**src/rtl/mbc_bus_pkg.sv**
```systemverilog
// Shared types and constants for the cartridge-bus initiator and its MBC1 shadow.
package mbc_bus_pkg;

   localparam int PHASE_W = 4;
   typedef logic [PHASE_W-1:0] phase_t;

   typedef enum logic [1:0] {
      ST_IDLE,
      ST_SETUP,
      ST_STROBE,
      ST_HOLD
   } state_t;

   // External RAM window: the only range that asserts nCS.
   localparam logic [15:0] RAM_WIN_LO = 16'hA000;
   localparam logic [15:0] RAM_WIN_HI = 16'hBFFF;

   // MBC1 register windows; writes below 0x8000 land in a bank register.
   localparam logic [15:0] MBC1_ROM_LO_BASE  = 16'h2000;
   localparam logic [15:0] MBC1_BANK_HI_BASE = 16'h4000;
   localparam logic [15:0] MBC1_MODE_BASE    = 16'h6000;
   localparam logic [15:0] MBC1_REG_HI       = 16'h7FFF;
   localparam logic [3:0]  RAM_EN_KEY        = 4'hA;

   typedef enum logic [1:0] {
      REG_RAM_EN,
      REG_ROM_LO,
      REG_BANK_HI,
      REG_MODE
   } mbc1_reg_t;

   function automatic logic in_ram_window(input logic [15:0] addr);
      return (addr >= RAM_WIN_LO) && (addr <= RAM_WIN_HI);
   endfunction

   function automatic logic mbc1_reg_hit(input logic [15:0] addr);
      return addr <= MBC1_REG_HI;
   endfunction

   function automatic mbc1_reg_t mbc1_reg_sel(input logic [15:0] addr);
      if (addr < MBC1_ROM_LO_BASE)       return REG_RAM_EN;
      else if (addr < MBC1_BANK_HI_BASE) return REG_ROM_LO;
      else if (addr < MBC1_MODE_BASE)    return REG_BANK_HI;
      else                               return REG_MODE;
   endfunction

endpackage

```
**src/rtl/mbc_bus_master_if.sv**
```systemverilog
// Request/response channel between a host sequencer (master) and mbc_bus_master (slave).
interface mbc_bus_master_if;
   logic        req_valid;
   logic        req_ready;
   logic        req_write;
   logic [15:0] req_addr;
   logic [7:0]  req_wdata;
   logic        rsp_valid;
   logic [7:0]  rsp_rdata;

   modport master (
      output req_valid, req_write, req_addr, req_wdata,
      input  req_ready, rsp_valid, rsp_rdata
   );

   modport slave (
      input  req_valid, req_write, req_addr, req_wdata,
      output req_ready, rsp_valid, rsp_rdata
   );
endinterface

```
**src/rtl/mbc1_shadow_regs.sv**
```systemverilog
// Write-snooping copy of the MBC1 bank registers, updated from completed bus writes.
module mbc1_shadow_regs
   import mbc_bus_pkg::*;
(
   input  logic        i_clk,
   input  logic        i_rst,
   input  logic        i_we,
   input  logic [15:0] i_addr,
   input  logic [4:0]  i_wdata,
   output logic        o_ram_en,
   output logic [6:0]  o_rom_bank,
   output logic [1:0]  o_ram_bank,
   output logic        o_mode
);

   logic       r_ram_en;
   logic [4:0] r_rom_lo;
   logic [1:0] r_bank_hi;
   logic       r_mode;
   logic       w_hit;
   mbc1_reg_t  w_sel;

   always_comb begin
      w_hit = mbc1_reg_hit(i_addr);
      w_sel = mbc1_reg_sel(i_addr);
   end

   always_ff @(posedge i_clk) begin
      if (i_rst) begin
         r_ram_en  <= 1'b0;
         r_rom_lo  <= 5'd1;
         r_bank_hi <= 2'd0;
         r_mode    <= 1'b0;
      end else if (i_we && w_hit) begin
         case (w_sel)
            REG_RAM_EN:  r_ram_en  <= (i_wdata[3:0] == RAM_EN_KEY);
            // Bank 0 is unreachable through the low register; MBC1 substitutes 1.
            REG_ROM_LO:  r_rom_lo  <= (i_wdata == 5'd0) ? 5'd1 : i_wdata;
            REG_BANK_HI: r_bank_hi <= i_wdata[1:0];
            REG_MODE:    r_mode    <= i_wdata[0];
            default:     ;
         endcase
      end
   end

   assign o_ram_en   = r_ram_en;
   assign o_rom_bank = {r_bank_hi, r_rom_lo};
   assign o_ram_bank = r_bank_hi;
   assign o_mode     = r_mode;

endmodule

```
**src/rtl/mbc_bus_master.sv**
```systemverilog
// Game Boy cartridge-bus initiator: one read or write at a time with programmable setup/strobe/hold.
// Define MBC1_SHADOW_EN to add the MBC1 register shadow outputs (o_shadow_*).
module mbc_bus_master
   import mbc_bus_pkg::*;
#(
   parameter int unsigned SETUP_CYC  = 2,
   parameter int unsigned STROBE_CYC = 4,
   parameter int unsigned HOLD_CYC   = 1
) (
   input  logic            i_clk,
   input  logic            i_rst,
   mbc_bus_master_if.slave io_req,
   output logic [15:0]     o_cart_a,
   output logic [7:0]      o_cart_d_out,
   output logic            o_cart_d_oe,
   input  logic [7:0]      i_cart_d_in,
   output logic            o_cart_nrd,
   output logic            o_cart_nwr,
   output logic            o_cart_ncs
`ifdef MBC1_SHADOW_EN
   ,
   output logic            o_shadow_ram_en,
   output logic [6:0]      o_shadow_rom_bank,
   output logic [1:0]      o_shadow_ram_bank,
   output logic            o_shadow_mode
`endif
);

   localparam phase_t SETUP_LD  = phase_t'(SETUP_CYC - 1);
   localparam phase_t STROBE_LD = phase_t'(STROBE_CYC - 1);
   localparam phase_t HOLD_LD   = phase_t'(HOLD_CYC - 1);

   state_t      r_state,     w_state_nxt;
   phase_t      r_phase,     w_phase_nxt;
   logic        r_write,     w_write_nxt;
   logic [15:0] r_cart_a,    w_cart_a_nxt;
   logic [7:0]  r_d_out,     w_d_out_nxt;
   logic        r_d_oe,      w_d_oe_nxt;
   logic        r_nrd,       w_nrd_nxt;
   logic        r_nwr,       w_nwr_nxt;
   logic        r_ncs,       w_ncs_nxt;
   logic        r_rsp_valid, w_rsp_valid_nxt;
   logic [7:0]  r_rsp_rdata, w_rsp_rdata_nxt;
   logic        w_accept;
   logic        w_phase_last;

   // Every cart_* register is loaded with the value for the state being entered,
   // so the pins change on the same edge as the FSM and never glitch.
   always_comb begin
      // NOTE: every output of this block gets a default first; a path that skips
      // an assignment would otherwise infer a latch.
      w_state_nxt     = r_state;
      w_phase_nxt     = r_phase;
      w_write_nxt     = r_write;
      w_cart_a_nxt    = r_cart_a;
      w_d_out_nxt     = r_d_out;
      w_d_oe_nxt      = r_d_oe;
      w_nrd_nxt       = r_nrd;
      w_nwr_nxt       = r_nwr;
      w_ncs_nxt       = r_ncs;
      w_rsp_valid_nxt = 1'b0;
      w_rsp_rdata_nxt = r_rsp_rdata;
      w_accept        = io_req.req_valid && (r_state == ST_IDLE);
      w_phase_last    = (r_phase == '0);

      case (r_state)
         ST_IDLE: begin
            if (w_accept) begin
               w_state_nxt  = ST_SETUP;
               w_phase_nxt  = SETUP_LD;
               w_write_nxt  = io_req.req_write;
               w_cart_a_nxt = io_req.req_addr;
               w_ncs_nxt    = !in_ram_window(io_req.req_addr);
               w_d_oe_nxt   = io_req.req_write;
               if (io_req.req_write) w_d_out_nxt = io_req.req_wdata;
            end
         end
         ST_SETUP: begin
            if (w_phase_last) begin
               w_state_nxt = ST_STROBE;
               w_phase_nxt = STROBE_LD;
               w_nrd_nxt   = r_write;
               w_nwr_nxt   = !r_write;
            end else begin
               w_phase_nxt = r_phase - 1'b1;
            end
         end
         ST_STROBE: begin
            if (w_phase_last) begin
               w_state_nxt = ST_HOLD;
               w_phase_nxt = HOLD_LD;
               w_nrd_nxt   = 1'b1;
               w_nwr_nxt   = 1'b1;
               if (!r_write) w_rsp_rdata_nxt = i_cart_d_in;
            end else begin
               w_phase_nxt = r_phase - 1'b1;
            end
         end
         ST_HOLD: begin
            if (w_phase_last) begin
               w_state_nxt     = ST_IDLE;
               w_phase_nxt     = '0;
               w_ncs_nxt       = 1'b1;
               w_d_oe_nxt      = 1'b0;
               w_rsp_valid_nxt = 1'b1;
            end else begin
               w_phase_nxt = r_phase - 1'b1;
            end
         end
         default: w_state_nxt = ST_IDLE;
      endcase
   end

   always_ff @(posedge i_clk) begin
      // NOTE: state registers use non-blocking assignments so every flop samples
      // the pre-edge values, independent of statement order.
      if (i_rst) begin
         r_state     <= ST_IDLE;
         r_phase     <= '0;
         r_write     <= 1'b0;
         r_cart_a    <= '0;
         r_d_out     <= '0;
         r_d_oe      <= 1'b0;
         r_nrd       <= 1'b1;
         r_nwr       <= 1'b1;
         r_ncs       <= 1'b1;
         r_rsp_valid <= 1'b0;
         r_rsp_rdata <= '0;
      end else begin
         r_state     <= w_state_nxt;
         r_phase     <= w_phase_nxt;
         r_write     <= w_write_nxt;
         r_cart_a    <= w_cart_a_nxt;
         r_d_out     <= w_d_out_nxt;
         r_d_oe      <= w_d_oe_nxt;
         r_nrd       <= w_nrd_nxt;
         r_nwr       <= w_nwr_nxt;
         r_ncs       <= w_ncs_nxt;
         r_rsp_valid <= w_rsp_valid_nxt;
         r_rsp_rdata <= w_rsp_rdata_nxt;
      end
   end

   assign io_req.req_ready = (r_state == ST_IDLE);
   assign io_req.rsp_valid = r_rsp_valid;
   assign io_req.rsp_rdata = r_rsp_rdata;
   assign o_cart_a         = r_cart_a;
   assign o_cart_d_out     = r_d_out;
   assign o_cart_d_oe      = r_d_oe;
   assign o_cart_nrd       = r_nrd;
   assign o_cart_nwr       = r_nwr;
   assign o_cart_ncs       = r_ncs;

`ifdef MBC1_SHADOW_EN
   logic w_shadow_we;

   // The register is committed on the final strobe cycle, as the cartridge latches it.
   assign w_shadow_we = (r_state == ST_STROBE) && w_phase_last && r_write;

   mbc1_shadow_regs u_shadow (
      .i_clk      (i_clk),
      .i_rst      (i_rst),
      .i_we       (w_shadow_we),
      .i_addr     (r_cart_a),
      .i_wdata    (r_d_out[4:0]),
      .o_ram_en   (o_shadow_ram_en),
      .o_rom_bank (o_shadow_rom_bank),
      .o_ram_bank (o_shadow_ram_bank),
      .o_mode     (o_shadow_mode)
   );
`endif

endmodule

```
**src/flat_wrapper.sv**
```systemverilog
// flat-port wrapper written by rule: the top's interface ports become plain ports
module mbc_bus_master_flat import mbc_bus_pkg::*;
#(
   parameter int unsigned SETUP_CYC  = 2,
   parameter int unsigned STROBE_CYC = 4,
   parameter int unsigned HOLD_CYC   = 1
)
  (i_clk, i_rst, o_cart_a, o_cart_d_out, o_cart_d_oe, i_cart_d_in, o_cart_nrd, o_cart_nwr, o_cart_ncs, io_req_req_valid, io_req_req_write, io_req_req_addr, io_req_req_wdata, io_req_req_ready, io_req_rsp_valid, io_req_rsp_rdata);
  mbc_bus_master_if io_req_i ();
  input  logic i_clk;
  input  logic i_rst;
  output logic [15:0] o_cart_a;
  output logic [7:0] o_cart_d_out;
  output logic o_cart_d_oe;
  input  logic [7:0] i_cart_d_in;
  output logic o_cart_nrd;
  output logic o_cart_nwr;
  output logic o_cart_ncs;
  input wire logic [$bits(io_req_i.req_valid)-1:0] io_req_req_valid;
  input wire logic [$bits(io_req_i.req_write)-1:0] io_req_req_write;
  input wire logic [$bits(io_req_i.req_addr)-1:0] io_req_req_addr;
  input wire logic [$bits(io_req_i.req_wdata)-1:0] io_req_req_wdata;
  output wire logic [$bits(io_req_i.req_ready)-1:0] io_req_req_ready;
  output wire logic [$bits(io_req_i.rsp_valid)-1:0] io_req_rsp_valid;
  output wire logic [$bits(io_req_i.rsp_rdata)-1:0] io_req_rsp_rdata;
  assign io_req_i.req_valid = io_req_req_valid;
  assign io_req_i.req_write = io_req_req_write;
  assign io_req_i.req_addr = io_req_req_addr;
  assign io_req_i.req_wdata = io_req_req_wdata;
  assign io_req_req_ready = io_req_i.req_ready;
  assign io_req_rsp_valid = io_req_i.rsp_valid;
  assign io_req_rsp_rdata = io_req_i.rsp_rdata;
  mbc_bus_master #(.SETUP_CYC(SETUP_CYC), .STROBE_CYC(STROBE_CYC), .HOLD_CYC(HOLD_CYC)) u_core (.i_clk(i_clk), .i_rst(i_rst), .io_req(io_req_i), .o_cart_a(o_cart_a), .o_cart_d_out(o_cart_d_out), .o_cart_d_oe(o_cart_d_oe), .i_cart_d_in(i_cart_d_in), .o_cart_nrd(o_cart_nrd), .o_cart_nwr(o_cart_nwr), .o_cart_ncs(o_cart_ncs));
endmodule
```
**config.mk**
```make
export PLATFORM = ihp-sg13g2
export DESIGN_NAME = mbc_bus_master_flat
export DESIGN_NICKNAME = d
export VERILOG_FILES = /design/src/rtl/mbc_bus_pkg.sv /design/src/rtl/mbc_bus_master_if.sv /design/src/rtl/mbc1_shadow_regs.sv /design/src/rtl/mbc_bus_master.sv /design/src/flat_wrapper.sv
export SDC_FILE = /design/constraint.sdc
export NUM_CORES = 1
export LEC_CHECK = 0
export BUFFER_PORTS_ARGS = -buffer_cell sg13g2_buf_2
export CAP_MARGIN = 20
export CORE_AREA = 17 17 100 103
export CTS_BUF_LIST = sg13g2_buf_2
export CTS_CLUSTER_DIAMETER = 120
export DETAILED_ROUTE_END_ITERATION = 12
export DIE_AREA = 0 0 117 120
export GPL_TIMING_DRIVEN = 0
export PLACE_DENSITY = 0.88
export SETUP_SLACK_MARGIN = 0.4
export SYNTH_ARGS = -nofsm -noshare
export SYNTH_HDL_FRONTEND = slang
export SYNTH_SLANG_ARGS = --single-unit
```
**constraint.sdc**
```tcl
create_clock -name i_clk -period 2.2 [get_ports i_clk]
set_input_delay 0.11 -clock i_clk [delete_from_list [all_inputs] [get_ports i_clk]]
set_output_delay 0.11 -clock i_clk [all_outputs]
set_load 0.01 [all_outputs]
```
---- Word level (Yosys, flattened, before mapping) ----
Cells that the tools add are included.
storage, ports and cells
  flip-flop bits (word level) ............. 44
  logic and storage cells ................. 59
  output and inout bits ................... 38
  input port bits ......................... 36
operators by class
  reductions and logical operators ........ 16
  eq/ne operators ......................... 7
  bitwise gates (word level) .............. 2
  order comparisons ....................... 2
  add/subtract/negate cells ............... 1
  mux-type cells .......................... 20
operators with widths
  kind                                                        count
  greater-or-equal comparator 16 bit (second input constant)  1
  less-or-equal comparator 16 bit (second input constant)     1
  two-way mux 4 bit                                           3
  case mux 4 bit (3 select lines)                             1
  AND reduction 3 bit                                         4
  two-way mux 2 bit                                           4
  != test 2 x 1 -> 1 bit (second input constant)              4
  case mux 1 bit (2 select lines)                             4
  case mux 2 bit (4 select lines)                             1
  two-way mux 1 bit                                           7
  == test 2 bit (second input constant)                       2
  zero test 4 bit                                             1
  AND reduction 4 bit                                         1
  nonzero test 2 bit                                          2
  OR reduction 2 bit                                          2
  subtractor 4 x 1 -> 4 bit (second input constant)           1
  == test 2 x 1 -> 1 bit (second input constant)              1
  logical AND 1 bit                                           2
  zero test 1 bit                                             2
  zero test 2 bit                                             1
  NOT 1 bit                                                   2
  AND reduction 2 bit                                         1

---- Longest topological paths before layout ----
Gate-level depths: netlist of the first run.
  depth in word-level cells ............... 5
  depth in mapped cells ................... 6
  gate-level depth less buffers ........... 4

---- Worst setup path before layout of the first run ----
OpenSTA, ideal clock, no wires.
  path type ............................... register to register
  from .................................... register u_core.r_phase[1]
  to ...................................... register u_core.r_rsp_rdata[6], in the netlist u_core.io_req.rsp_rdata[6]
  cell stages (with the launch flop) ...... 7
  setup slack ............................. 1.323 ns
  required time ........................... 2.074 ns
  setup time .............................. 0.126 ns
  arrival time ............................ 0.751 ns
  buffers on the path ..................... 2
  period minus slack after synthesis ...... 0.877 ns
  cells stage by stage .................... dfrbpq_1 -> nor4_2 -> buf_8 -> nand3_1 -> buf_4 -> nand2_1 -> a21oi_2
on the way
  cells in the longest elaborated chain, start to end .. 2
ends and longest elaborated chain
  item                                  RTL line               RTL
  from (decl)                           mbc_bus_master.sv:34   phase_t r_phase, w_phase_nxt;
  from (signal assigned)                mbc_bus_master.sv:131  r_phase <= w_phase_nxt;
  zero test 4 bit                       mbc_bus_master.sv:64   w_phase_last = (r_phase == '0);
  AND reduction 3 bit (no source line)  -
  to (signal assigned)                  mbc_bus_master.sv:140  r_rsp_rdata <= w_rsp_rdata_nxt;
  to (decl)                             mbc_bus_master.sv:43   logic [7:0] r_rsp_rdata, w_rsp_rdata_nxt;
Every way passes these cells.
A chain may end at the register's enable or synchronous reset.

---- Worst setup path in the final report of the first run ----
  from .................................... register u_core.r_state[0]
  to ...................................... register u_core.r_cart_a[14], in the netlist u_core.o_cart_a[14]
on the way
  cells in the longest elaborated chain, start to end .. 3
ends and longest elaborated chain
  item                                    RTL line                                    RTL
  from (decl)                             mbc_bus_master.sv:33                        state_t r_state, w_state_nxt;
  from (signal assigned)                  mbc_bus_master.sv:130                       r_state <= w_state_nxt;
  zero test 2 bit *                       mbc_bus_master.sv:63, mbc_bus_master.sv:66
  logical AND 1 bit                       mbc_bus_master.sv:63                        w_accept = io_req.req_valid && (r_state == ST_IDLE);
  AND reduction 2 bit (no source line) *  -
  to (signal assigned)                    mbc_bus_master.sv:133                       r_cart_a <= w_cart_a_nxt;
  to (decl)                               mbc_bus_master.sv:36                        logic [15:0] r_cart_a, w_cart_a_nxt;
Mark *: on every way between the ends. The rest lies on a longest branch, timed or not.

==> metrics.yaml, run 1 <==
die_x_um: 117
viasPerCell: 5.07
cts_buffers: 9
synthMostInstantiatedCell: "nand2_1"
cap_violations: 0
h-tree-depth: 3
drcViolationCount: 0
ys.flop_type: "dfrbpq_1"
synth.yosys.seq_area_share_pct: 58.6
grt_pass1_vias: 1816
fin_crit_ps: 1430
power_leakage_uw: 0.139
initialDrtViolationCount: 129
ant_nets: 0
endpoint_kind: "flip-flop"
post-cts-setup-buffer-count: 0
cts_resized: 0
hold_class: "in -> reg"
power.total_uw: 1940
worstSkewPairLatency_ps: 250
ys_ff_latch: 44
synth_cells: 214
synthTopCellsByArea: "dfrbpq_1 (59%), nand2_1 (13%), a21oi_1 (9.9%), buf_8 (3.2%), o21ai_1 (1.7%)"
die_h_um: 120
gp_congestion: 0.483
crit_fanout: 8
dp_hpwl_um: 5920
finalHoldViolations: 0
final_nets: 407
ir_drop_mv: 4.44
grt_max_degree: 9
synth_cell_type_count: 31
final_max_slew_viol_count: 0
gr-usage-all-layers_pct: 7.39
finClkSkew_ps: 7.94
synthTopCellsByCount: "nand2_1 (68), dfrbpq_1 (44), a21oi_1 (40), o21ai_1 (7)"
syn2layout_area_growth_pct: 40.1
core-area_um2: 6870
overflow: 0
antenna_found_initial: 0
syn_area_um2: 3680
pin_count: 74
via_count: 1892
critical_path_class: "reg -> reg"
synth_top_area_share_pct: 58.6
synth_largest_area_cell: "dfrbpq_1"
taps: 0
start_kind: "flip-flop"
tightest_slew_ps: 220
tns_ps: 0
dieArea_um2: 14000
portBuffers: 72
placed_cells: 340
cts_tree: "done"
place_area_um2: 4720
drive_above_1_share_pct: 24.9
max_freq_mhz: 702
status: "completed"
num_rows: 22
wl_per_cell_um: 20.9
ctsRootBufferMaster: "buf_2"
num_antenna_cells: 0
clk_pin_slew_worst_paths_ps: 70
clk_path_buf_depth: 2
wl_um: 7810
setup_ws_ps: 775
drv_fanout: 0
final_area_um2: 5150
p_per_area_nw_per_um2: 376
fillCellCount: 325
grt_pass1_wl_um: 11200
start_util_pct: 53.6
drt_first_pass_iters: 4
cp.arrival_ps: 1550
relSlewSlack_pct: 91.2
clock-sinks: 44
yosys_warnings: 1
pre_cts_ws_ps: 810
avgSynthCellArea_um2: 17.2
critPathRequiredTime_ps: 2330
rsz0062_at_grt: "false"
period_share_pct: 64.8
final_cells: 373
setup_viol_count_final: 0
## final timing paths
check,slack [ps],startpoint,depth (start not counted),end
setup / recovery,770,u_core.r_state[0],8,u_core.o_cart_a[14]
hold / removal,30,io_req_req_addr[5],3,u_core.o_cart_a[5]
setup reg to reg,770,u_core.r_state[0],8,u_core.o_cart_a[14]
hold reg to reg,300,u_core.io_req.rsp_rdata[7],2,u_core.io_req.rsp_rdata[7]
## per-stage QoR
step / hold WS, ps / util, %
final: 25.7 / 75.1
after global routing: 0.793 / 75.1
after CTS: 2.59 / 70.3
after detailed placement: 283 / 68.8
after global placement: 280 / 67.6
after floorplan: 216 / -
## cells by family after synthesis
kind of cell           count (synthesis)  synth area share, %
buffers and inverters                 18                 5.77
AO/OA/AOI/OAI                         52                 13.3
multiplexers                           1                0.493
flip-flops                            44                 58.6
other                                  1                0.197
AND/OR/NAND/NOR                       97                 21.3
XOR/XNOR                               1                0.395
## placed cells by master (no fill, tap or decap), types with 2 or more instances in the layout
cell / count
o21ai_1: 7
nand2_1: 68
nand2b_1: 2
nand3_1: 3
buf_8: 5
nor2_1: 6
a21oi_1: 40
buf_2: 82
tiehi: 44
a22oi_1: 3
nor2b_1: 3
or2_1: 3
nor4_1: 2
inv_1: 9
buf_1: 17
dlygate4sd3_1: 20
dfrbpq_1: 44
## sequential cells by signal (all words and copies together), names as in the netlist, 2 cells and up
register,cells
u_core.o_cart_a,16
u_core.io_req.rsp_rdata,8
u_core.o_cart_d_out,8
u_core.r_phase,4
u_core.r_state,2
## where the power goes
part	internal, µW	switching, µW
logic	212	230
registers	1200	41.7
clock network	86.4	169
total	1500	441
## metal layers
layer / routed length [µm] / GRT usage [%] / part of all wire, % / vias up
Metal1: - / - / - / 1014
Metal2: 4400 / 20.0 / 56 / 835
Metal3: 3130 / 10.8 / 40 / 43
Metal4: 281 / 0.0699 / 3.6 / 0
Metal5: 0 / 0 / 0 / -
## repair_timing
item,4_1_cts,5_1_grt
endpoints found under the setup margin,0,0
endpoints found under the hold margin,0,20
hold buffers,0,20
## worst max-delay path, stage by stage, from the launching register on
cell and delay (ps):
dfrbpq_1 230, nor2_2 180, and2_1 160, buf_8 80, buf_1 170, buf_8 130
buf_1 170, nand2_1 90, a21oi_1 80
## final cells by class
type / count / area [µm²] / share of cell area, %
tie: 44 / 319 / 6.20
multi-input combinational: 151 / 1300 / 25.3
buffer: 13 / 185 / 3.59
clock inverter: 4 / 21.8 / 0.423
sequential: 44 / 2160 / 41.8
clock buffer: 9 / 81.6 / 1.58
inverter: 5 / 27.2 / 0.528
timing repair buffer: 103 / 1060 / 20.6
(Power assumes the default switching activity.)
==> run 2, diff against run 1 <==
ABC_AREA = 1   (was unset)
CORE_AREA = 17 17 101 104   (was 17 17 100 103)
DIE_AREA = 0 0 118 121   (was 0 0 117 120)
PLACE_DENSITY = 0.84   (was 0.88)
clock period = 1.35 ns   (was 2.2 ns; I/O delays follow)
==> metrics.yaml, run 2 <==
num_rows: 22
min_to: "u_core.o_cart_d_out[6]"
finClkSkew_ps: 4.12
synth.yosys.seq_area_share_pct: 60.6
r2r_end: "u_core.o_cart_a[9]"
synthTopCellsByCount: "dfrbpq_1 (44), inv_1 (31), a21oi_1 (29), o21ai_1 (26), nor2_1 (22)"
cts_buffers: 9
final_common_cell: "buf_2"
start_util_pct: 51.2
worstSkewPairLatency_ps: 250
whs_path_depth: 3
die_h_um: 121
drcViolationCount: 0
yosys_warnings: 1
ys.flop_type: "dfrbpq_1"
max_freq_mhz: 1050
worstHoldStart: "io_req_req_wdata[6]"
comb_power_share_pct: 34.0
rsz0062_at_grt: "true"
pin_count: 74
finalHoldViolations: 0
antenna_found_initial: 0
endpoint_kind: "flip-flop"
cap_violations: 0
start_kind: "flip-flop"
power.clock.fraction_pct: 10.0
synth_largest_area_cell: "dfrbpq_1"
status: "completed"
drive_above_1_share_pct: 29.9
final_nets: 429
cp.arrival_ps: 1070
reg2reg_slack_ps: 400
r2r.worst_path.cells: 8
cts_tree: "done"
grt_pass1_wl_um: 13200
wl_um: 8720
tightest_slew_ps: 187
via_count: 1953
power_leakage_uw: 0.134
drt_first_pass_iters: 4
dieArea_um2: 14300
p_per_area_nw_per_um2: 756
layout_common_cells: "buf_2 (84), tiehi (44), dfrbpq_1 (41)"
worstSetupStartpoint: "u_core.r_state[1]"
ys_ff_latch: 44
period_share_pct: 70.3
core-area_um2: 6950
reg2reg_from: "u_core.r_state[1]"
synth_cell_type_count: 23
gp_congestion: 0.528
synth_top_area_share_pct: 60.6
swShare_pct: 27.3
seq_power_share_pct: 56.0
synthTopCellsByArea: "dfrbpq_1 (61%), a21oi_1 (7.4%), o21ai_1 (6.6%), inv_1 (4.7%), nor2_1 (4.5%)"
overflow: 0
die_x_um: 118
syn2layout_area_growth_pct: 54.3
taps: 0
hold_class: "in -> reg"
portBuffers: 73
tns_ps: 0
relSlewSlack_pct: 92.5
h-tree-depth: 3
dp_hpwl_um: 5820
critical_path_class: "reg -> reg"
setup_viol_count_final: 0
num_antenna_cells: 0
ctsRootBufferMaster: "buf_2"
critPathRequiredTime_ps: 1470
fin_crit_ps: 949
drv_fanout: 0
avgSynthCellArea_um2: 16.8
grt_pass1_vias: 1993
initialDrtViolationCount: 128
power.internal_uw: 3020
grt_max_degree: 9
final_max_slew_viol_count: 0
clock-sinks: 44
final_core_util_pct: 79.0
synthMostInstantiatedCell: "dfrbpq_1"
viasPerCell: 4.94
ir_drop_mv: 7.92
largest_reg_flops: 16
syn_area_um2: 3560
clk_path_buf_depth: 2
crit_fanout: 8
wl_per_cell_um: 22.1
synth_cells: 212
gr-usage-all-layers_pct: 8.59
ant_nets: 0
switchingPower_uw: 1130
clk_pin_slew_worst_paths_ps: 70
## run 2: logic make-up (layout without fill, tap and decap cells)
logic type	after synthesis	after routing	synth area share, %
xor+xnor	2	2	0.816
simple gates	67	67	16.1
flops	44	44	60.6
compound gates	55	55	14.0
other cells	1	44	0.204
buf+inv	43	183	8.26
## run 2: worst max-delay path: stages, from the launching register on
cell and delay (ps):
dfrbpq_2 210, inv_4 30, nand2_2 70, nor2b_2 70
buf_8 90, buf_8 80, buf_8 80, o21ai_1 80
a21oi_1 110
## run 2: per-stage QoR
step | setup WS, ps | hold WS (ps) | area (µm²) | instances | power, µW
final | 401 | 10.5 | 5490 | 395 | 4150
after global routing | 339 | -18.3 | 5490 | 395 | 4360
after CTS | 405 | 1.07 | 5240 | 384 | 3960
after detailed placement | 126 | 232 | 4600 | 337 | 3400
after global placement | 295 | 231 | 4530 | 328 | 3340
after floorplan | 442 | 126 | 3870 | 255 | 2970
## run 2: power by group through the flow
stage / clock network, µW / logic [µW] / registers, µW
6_report: 414 / 1410 / 2320
3_5_place_dp: 0 / 1050 / 2350
5_1_grt: 474 / 1540 / 2340
2_1_floorplan: 0 / 585 / 2380
3_3_place_gp: 0 / 1000 / 2340
4_1_cts: 424 / 1220 / 2320
## run 2: layer usage
metal | vias to the layer above | global-route usage [%] | wire [µm]
Metal1 | 1039 | - | -
Metal2 | 864 | 23.6 | 5060
Metal3 | 50 | 12.3 | 3460
Metal4 | 0 | 0.0687 | 208
Metal5 | - | 0 | 0
## run 2: worst max path at each step
stage / end / slack [ps] / cells after the start
floorplan: u_core.o_cart_d_out[6] / 440 / 8
global placement: u_core.o_cart_d_out[6] / 300 / 8
detailed placement: u_core.o_cart_d_out[6] / 130 / 9
CTS: u_core.o_cart_d_out[6] / 400 / 9
global route: u_core.o_cart_d_out[6] / 340 / 9
finish: u_core.o_cart_a[9] / 400 / 8
## run 2: layout make-up
type | count | area, µm²
Sequential cell | 44 | 2160
Clock buffer | 9 | 81.6
Tie cell | 44 | 319
Buffer | 9 | 116
Multi-Input combinational cell | 124 | 1140
Fill cell | 291 | 1460
Inverter | 34 | 203
Timing Repair Buffer | 127 | 1450
Clock inverter | 4 | 21.8
## run 2: timing repair
action,in CTS,in global routing
resized for setup,17,18
pin swaps,2,5
endpoints found under the setup margin,34,34
hold endpoints to repair,26,6
hold buffers,25,5
setup buffers,9,6
==> run 3, diff against run 2 <==
CORE_AREA = 17 17 106 109   (was 17 17 101 104)
DIE_AREA = 0 0 123 126   (was 0 0 118 121)
PLACE_DENSITY = 0.79   (was 0.84)
clock period = 0.8 ns   (was 1.35 ns; I/O delays follow)
==> metrics.yaml, run 3 (synthesis gave the netlist of run 2 again) <==
clock-sinks: 44
tightest_slew_ps: 191
ir_drop_mv: 19.2
drive_above_1_share_pct: 36.8
h-tree-depth: 3
critPathSlowestCell: "dfrbpq_2"
hold_class: "in -> reg"
rsz0062_at_grt: "true"
dieArea_um2: 15500
routed-wl-metal4_um: 398
clk_path_buf_depth: 2
cts_tree: "done"
wl_um: 9310
ant_nets: 0
final_common_cell: "buf_2"
fillCellCount: 318
start_util_pct: 46.3
drv_fanout: 0
metal2_length_um: 5260
core-area_um2: 7680
relSlewSlack_pct: 92.4
final_area_um2: 5970
setup_viol_count_final: 43
pin_count: 74
syn2layout_area_growth_pct: 67.8
cp_common_cell: "buf_8"
reg2reg_from: "u_core.r_state[1]"
finalHoldViolations: 21
cp.arrival_ps: 1110
max_stage_delay_ps: 220
endpoint_kind: "flip-flop"
r2r.worst_path.cells: 8
r2r_end: "u_core.o_cart_a[5]"
drt_first_pass_iters: 4
dp_hpwl_um: 5920
p_per_area_nw_per_um2: 1340
final_core_util_pct: 77.8
num_antenna_cells: 0
grt_pass1_wl_um: 13200
viasPerCell: 4.84
crit_fanout: 8
clk_pin_slew_worst_paths_ps: 70
metal3_length_um: 3640
die_h_um: 126
largest_reg_flops: 16
setup_ws_ps: -178
portBuffers: 73
cts_buffers: 9
critical_path_class: "reg -> reg"
final_max_slew_viol_count: 0
worstSkewPairLatency_ps: 260
antenna_found_initial: 0
failed_checks: "negative hold slack, negative setup slack"
power_leakage_uw: 0.160
via_count: 2066
max_freq_mhz: 1020
num_rows: 23
worstHoldStart: "io_req_req_addr[2]"
path_cells: "inv_4 -> nand2_2 -> nor2b_2 -> buf_8 -> buf_4 -> buf_8 -> o21ai_1 -> a21oi_1"
final_nets: 459
die_x_um: 123
layout_common_cells: "buf_2 (75), buf_1 (61), tiehi (44)"
grt_max_degree: 9
place_area_um2: 4640
grt_pass1_vias: 2108
ctsRootBufferMaster: "buf_2"
gr-usage-all-layers_pct: 7.79
initialDrtViolationCount: 98
min_to: "u_core.o_cart_a[2]"
overflow: 0
whs_path_depth: 3
start_kind: "flip-flop"
wl_per_cell_um: 21.8
cap_violations: 0
status: "finished, violations left"
pre_cts_ws_ps: -422
finClkSkew_ps: 7.94
critPathRequiredTime_ps: 930
gp_congestion: 0.543
taps: 0
fin_crit_ps: 978
power.total_uw: 8010
whs_ps: -48.9
reg2reg_slack_ps: -180
period_share_pct: 122
drcViolationCount: 0
-- run 3: power breakdown --
group          total (µW)  switching, µW  internal [µW]
sequential           3950            219           3730
clock                 784            498            285
combinational        3280           1450           1820
total                8010           2170           5840
-- run 3: metal layers --
layer | GRT usage, % | up-vias | share of wire (%)
Metal1 | - | 1104 | -
Metal2 | 21.8 | 903 | 56
Metal3 | 11.0 | 55 | 39
Metal4 | 0 | 4 | 4.3
Metal5 | 0 | - | 0.097
-- run 3: per-stage QoR --
stage | instances | setup TNS (ps)
floorplan | 255 | -1470
global placement | 328 | -6090
detailed placement | 337 | -9930
CTS | 409 | -3290
global route | 427 | -6840
finish | 427 | -4610
-- run 3: worst max-delay path, delay by kind of cell (launching register included) --
kind                   cells  cell delay [ps]
AO/OA/AOI/OAI              2              190
buffers and inverters      4              310
AND/OR/NAND/NOR            2              130
flip-flops                 1              220
-- run 3: area by class of cell --
type	instances	area, µm²	area share [%]
Multi-Input combinational cell	124	1210	20.3
Clock buffer	11	99.8	1.67
Timing Repair Buffer	157	1780	29.9
Sequential cell	44	2190	36.6
Tie cell	44	319	5.35
Inverter	34	212	3.56
Buffer	9	138	2.31
Clock inverter	4	21.8	0.365
-- run 3: how the worst max path moves through the flow --
stage                       from                         end  slack [ps]  cells after the start
6_report       u_core.r_state[1]          u_core.o_cart_a[5]        -180                      8
3_3_place_gp   u_core.r_phase[1]  u_core.io_req.rsp_rdata[1]        -280                      6
5_1_grt        u_core.r_state[1]          u_core.o_cart_a[3]        -210                      8
4_1_cts        u_core.r_state[0]      u_core.o_cart_d_out[6]        -120                      9
2_1_floorplan  u_core.r_state[1]      u_core.o_cart_d_out[6]        -100                      8
3_5_place_dp   u_core.r_state[1]      u_core.o_cart_d_out[6]        -420                      9
-- run 3: what timing repair did --
| item | CTS | global route |
|---|---|---|
| resized for setup | 50 | 29 |
| setup buffers | 52 | 10 |
| endpoints found under the setup margin | 82 | 82 |
| pin swaps | 10 | 5 |
| hold endpoints to repair | 34 | 29 |
| hold buffers | 5 | 8 |
